[src/rtl/spi_master.sv]
// SPI master for 7-bit address, R/W flag and one data byte (16 SCLK cycles, mode 0).
// One state register drives registered pin outputs; SCLK comes from a HALF_PERIOD down-counter.
`timescale 1ns/1ps
module spi_master #(
   parameter int HALF_PERIOD = 8
) (
   input  logic       clk,
   input  logic       reset,
   input  logic       start,
   input  logic [6:0] addr,
   input  logic       rw,
   input  logic [7:0] wdata,
   output logic       busy,
   output logic       done,
   output logic [7:0] rdata,
   output logic       sclk_pin,
   output logic       cs_pin,
   output logic       mosi_pin,
   input  logic       miso_pin
);

   localparam logic [7:0] DIV_RELOAD = 8'(HALF_PERIOD - 1);

   typedef enum logic [2:0] {IDLE, SETUP, SHIFT, HOLD, DONE} state_e;

   state_e      state_q;
   logic [7:0]  div_q;
   logic [3:0]  bit_q;
   logic        phase_q;
   logic [15:0] tx_q;
   logic [7:0]  rx_q;
   logic        rw_q;
   logic        busy_q, done_q, sclk_q, cs_q, mosi_q;
   logic [7:0]  rdata_q;

   // NOTE: non-blocking assignments only; every branch reads the pre-edge register values.
   always_ff @(posedge clk or posedge reset) begin
      if (reset) begin
         state_q <= IDLE;
         div_q   <= '0;
         bit_q   <= '0;
         phase_q <= 1'b0;
         tx_q    <= '0;
         rx_q    <= '0;
         rw_q    <= 1'b0;
         busy_q  <= 1'b0;
         done_q  <= 1'b0;
         sclk_q  <= 1'b0;
         cs_q    <= 1'b1;
         mosi_q  <= 1'b0;
         rdata_q <= '0;
      end else begin
         done_q <= 1'b0;
         case (state_q)
            IDLE: begin
               if (start) begin
                  tx_q    <= {addr, rw, (rw ? 8'h00 : wdata)};
                  rw_q    <= rw;
                  busy_q  <= 1'b1;
                  cs_q    <= 1'b0;
                  div_q   <= DIV_RELOAD;
                  state_q <= SETUP;
               end
            end
            SETUP: begin
               if (div_q == 8'd0) begin
                  mosi_q  <= tx_q[15];
                  tx_q    <= {tx_q[14:0], 1'b0};
                  bit_q   <= 4'd0;
                  phase_q <= 1'b0;
                  div_q   <= DIV_RELOAD;
                  state_q <= SHIFT;
               end else begin
                  div_q <= div_q - 8'd1;
               end
            end
            SHIFT: begin
               if (div_q != 8'd0) begin
                  div_q <= div_q - 8'd1;
               end else if (!phase_q) begin
                  // Rising SCLK edge: the slave's bit has been stable for the whole low phase.
                  sclk_q  <= 1'b1;
                  phase_q <= 1'b1;
                  div_q   <= DIV_RELOAD;
                  if (rw_q && bit_q[3]) rx_q <= {rx_q[6:0], miso_pin};
               end else if (bit_q == 4'd15) begin
                  sclk_q  <= 1'b0;
                  div_q   <= DIV_RELOAD;
                  state_q <= HOLD;
               end else begin
                  sclk_q  <= 1'b0;
                  phase_q <= 1'b0;
                  bit_q   <= bit_q + 4'd1;
                  mosi_q  <= tx_q[15];
                  tx_q    <= {tx_q[14:0], 1'b0};
                  div_q   <= DIV_RELOAD;
               end
            end
            HOLD: begin
               if (div_q == 8'd0) begin
                  cs_q    <= 1'b1;
                  busy_q  <= 1'b0;
                  done_q  <= 1'b1;
                  mosi_q  <= 1'b0;
                  if (rw_q) rdata_q <= rx_q;
                  state_q <= DONE;
               end else begin
                  div_q <= div_q - 8'd1;
               end
            end
            DONE: begin
               state_q <= IDLE;
            end
            default: begin
               state_q <= IDLE;
            end
         endcase
      end
   end

   assign busy     = busy_q;
   assign done     = done_q;
   assign rdata    = rdata_q;
   assign sclk_pin = sclk_q;
   assign cs_pin   = cs_q;
   assign mosi_pin = mosi_q;

endmodule
[config.mk]
export PLATFORM = ihp-sg13g2
export DESIGN_NAME = spi_master
export DESIGN_NICKNAME = d
export VERILOG_FILES = /design/src/rtl/spi_master.sv
export SDC_FILE = /design/constraint.sdc
export NUM_CORES = 1
export LEC_CHECK = 0
export CAP_MARGIN = 10
export CORE_ASPECT_RATIO = 1.5
export CORE_MARGIN = 20
export CORE_UTILIZATION = 50
export DETAILED_ROUTE_END_ITERATION = 7
export DONT_BUFFER_PORTS = 1
export GPL_TIMING_DRIVEN = 0
export PLACE_DENSITY = 0.7
export SYNTH_ARGS = -nofsm -noshare
export SYNTH_HDL_FRONTEND = slang
export SYNTH_SLANG_ARGS = --single-unit
export TNS_END_PERCENT = 100
[constraint.sdc]
create_clock -name clk -period 2.5 [get_ports clk]
set_input_delay 0.375 -clock clk [delete_from_list [all_inputs] [get_ports clk]]
set_output_delay 0.375 -clock clk [all_outputs]
set_load 0.02 [all_outputs]
==> out/metrics.yaml <==
logic_synthesis:
  synthFlopType: "dfrbpq_1"
  yosysUniqueCellTypes: 30
  synth_compound_area_share_pct: 6.21
  synth_top_cell_by_area: "dfrbpq_1"
  synthSimpleGateAreaFrac_pct: 14.7
  yosysWarnings: 1
  synth_nets: 259
  yosys.area.top_type_share_pct: 53.9
  synth.top_cells.by_area: "dfrbpq_1, mux2_1, mux2_2"
  ys_seq_area_share_pct: 53.9
  synth_area_per_cell_sq_um: 20.5
  netlist_instances: 239
  synth_mux_area_share_pct: 19.9
  synth_xor_area_share_pct: 0.592
  netlist_area_sq_um: 4910
  synth-seq-cells: 54
  synth_comb_area_leader: "multiplexers"
critical_path:
  critPathKind: "reg2reg"
  arrival_ns: 2.01
  worst_setup_path_start_kind: "flop"
  cp.required_ns: 2.62
  endpoint_kind: "flop"
  path_max_fanout: 8
run_status:
  status: "finished, final reports clean"
floorplanning:
  taps: 0
  die_h_um: 161
  ios: 33
  core-area_sq_um: 9450
  start_util_pct: 51.9
  fp.dieW_um: 121
  die_area_sq_um: 19500
  rows: 31
layout:
  fin_nets: 288
  drive_above_1_share_pct: 9.33
  area_delta_synth_final_pct: 5.55
  n_antenna_cell: 0
  most-common-layout-cells: "dfrbpq_1, mux2_1, buf_1, inv_1, o21ai_1"
  final_common_cell: "dfrbpq_1"
  final_util_pct: 54.8
detailed_routing:
  routed_via_density: 6.68
  vias: 1791
  antenna_left: 0
  dr.pass1.iters: 4
  detail_route.wl_per_cell_um: 27.8
  drc: 0
  drt_iter0_drc: 92
  routed_wirelength_um: 7460
timing:
  final_hold_viol_count: 0
  final-setup-viol-count: 0
  finalCritPeriodShare_pct: 75.8
  setup_tns_ns: 0
  skew_ns: 0.00616
  max_slew_margin_pct: 86.0
  slew_viol_final: 0
  clock.fmax_mhz: 528
  fin_crit_ns: 1.90
  drv_fanout: 0
  worst_slew_pin_slew_ns: 0.352
  rsz0062_at_grt: "no"
worst_hold_path:
  worstHoldPathType: "in2reg"
cts:
  clock-root-buffer: "buf_4"
  cts_resized: 0
  clock-sinks: 54
  clk_path_buf_depth: 2
  clkTransAtPathRegs_ns: 0.05
  cts_tree: "done"
  hold_buffers: 0
  postCtsSetupBuffers: 0
  insertion_delay_ns: 0.24
  cts_buffers: 9
  htreeDepth: 3
placed_design:
  dpl.hpwl_um: 5840
  io_buffer_count: 0
  gp_congestion: 0.504
global_route:
  grt_pass1_wl_um: 11700
  antenna_found_initial: 0
  grt_pass1_vias: 1810
  grt.overflow.total: 0
  grt_use_total_pct: 5.58
  grt_start_max_net_pins: 9
power:
  ir_worst_vdd_mv: 2.88
  p_per_area_nw_per_um2: 358
  p_leak_nw: 293
  p_total_w: 0.00185
flow_run:
  max-cap-violations: 0
[registers in the layout, indices dropped and copies added (netlist names)]
| name | flops |
|---|---|
| bit_q | 4 |
| busy | 1 |
| cs_pin | 1 |
| div_q | 8 |
| done | 1 |
| mosi_pin | 1 |
| phase_q | 1 |
| rdata | 8 |
| rw_q | 1 |
| rx_q | 8 |
| sclk_pin | 1 |
| state_q | 3 |
| tx_q | 16 |
[power breakdown]
part | switching [W] | internal, W | total, W
registers | 0.0000590 | 0.00128 | 0.00134
logic | 0.0000912 | 0.000117 | 0.000208
clock network | 0.000171 | 0.000135 | 0.000306
[worst max-delay path, cell delays in order (launching register included)]
cell and delay [ns]:
dfrbpq_1 0.24, nor4_2 0.34, nand3_1 0.24, a221oi_1 0.26, buf_4 0.20, buf_16 0.09, buf_1 0.20, mux2_1 0.21
[metrics by stage]
step / hold slack (ns) / worst slack (ns) / cells / instance area, sq um
global placement: 0.289 / 0.655 / 239 / 4910
detailed placement: 0.295 / 0.608 / 257 / 5040
CTS: 0.256 / 0.595 / 268 / 5180
global route: 0.239 / 0.491 / 268 / 5180
finish: 0.269 / 0.604 / 268 / 5180
floorplan: 0.272 / 0.971 / 239 / 4910
[routing by layer]
layer,vias up,track usage (%),share of wire [%],wire (um)
Metal1,958,-,-,-
Metal2,797,15.7,58,4310
Metal3,36,7.52,40,2960
Metal4,0,0,2.6,196
Metal5,-,0,0,0
[area by class of cell]
type,instances,area (sq um)
multi-input cells,156,2030
inverters,15,81.6
repair buffers,18,131
clock inverters,2,10.9
flip-flops and latches,54,2650
plain buffers,14,152
clock buffers,9,131
fillers,510,4270
[synth_stat cells, types with 5 or more instances]
master and instances:
a221oi_1 7, a22oi_1 5, and2_1 6, buf_1 9, dfrbpq_1 54, inv_1 15, mux2_1 46, mux2_2 7
nand2_1 6, nand2b_1 5, nand3_1 8, nor2_1 10, nor2b_1 11, nor3_1 5, o21ai_1 13
[cells by family (layout without fill, tap and decap cells)]
family / count (synthesis) / in the layout
and+or+nand+nor: 73 / 73
xor gates and xnor gates: 2 / 2
buffers and inverters: 29 / 58
DFF: 54 / 54
muxes: 53 / 53
AOI/OAI and AO/OA: 28 / 28
[worst paths after layout]
kind / startpoint / endpoint / slack [ns] / cells past startpoint
max in group asynchronous: reset / rdata[4] / 1.46 / 5
setup / recovery: div_q[0] / tx_q[1] / 0.60 / 7
min in group asynchronous: reset / tx_q[13] / 0.43 / 2
hold / removal: miso_pin / rx_q[0] / 0.27 / 1
setup reg to reg: div_q[0] / tx_q[1] / 0.60 / 7
hold reg to reg: bit_q[2] / bit_q[2] / 0.31 / 2
(Power assumes the default switching activity.)
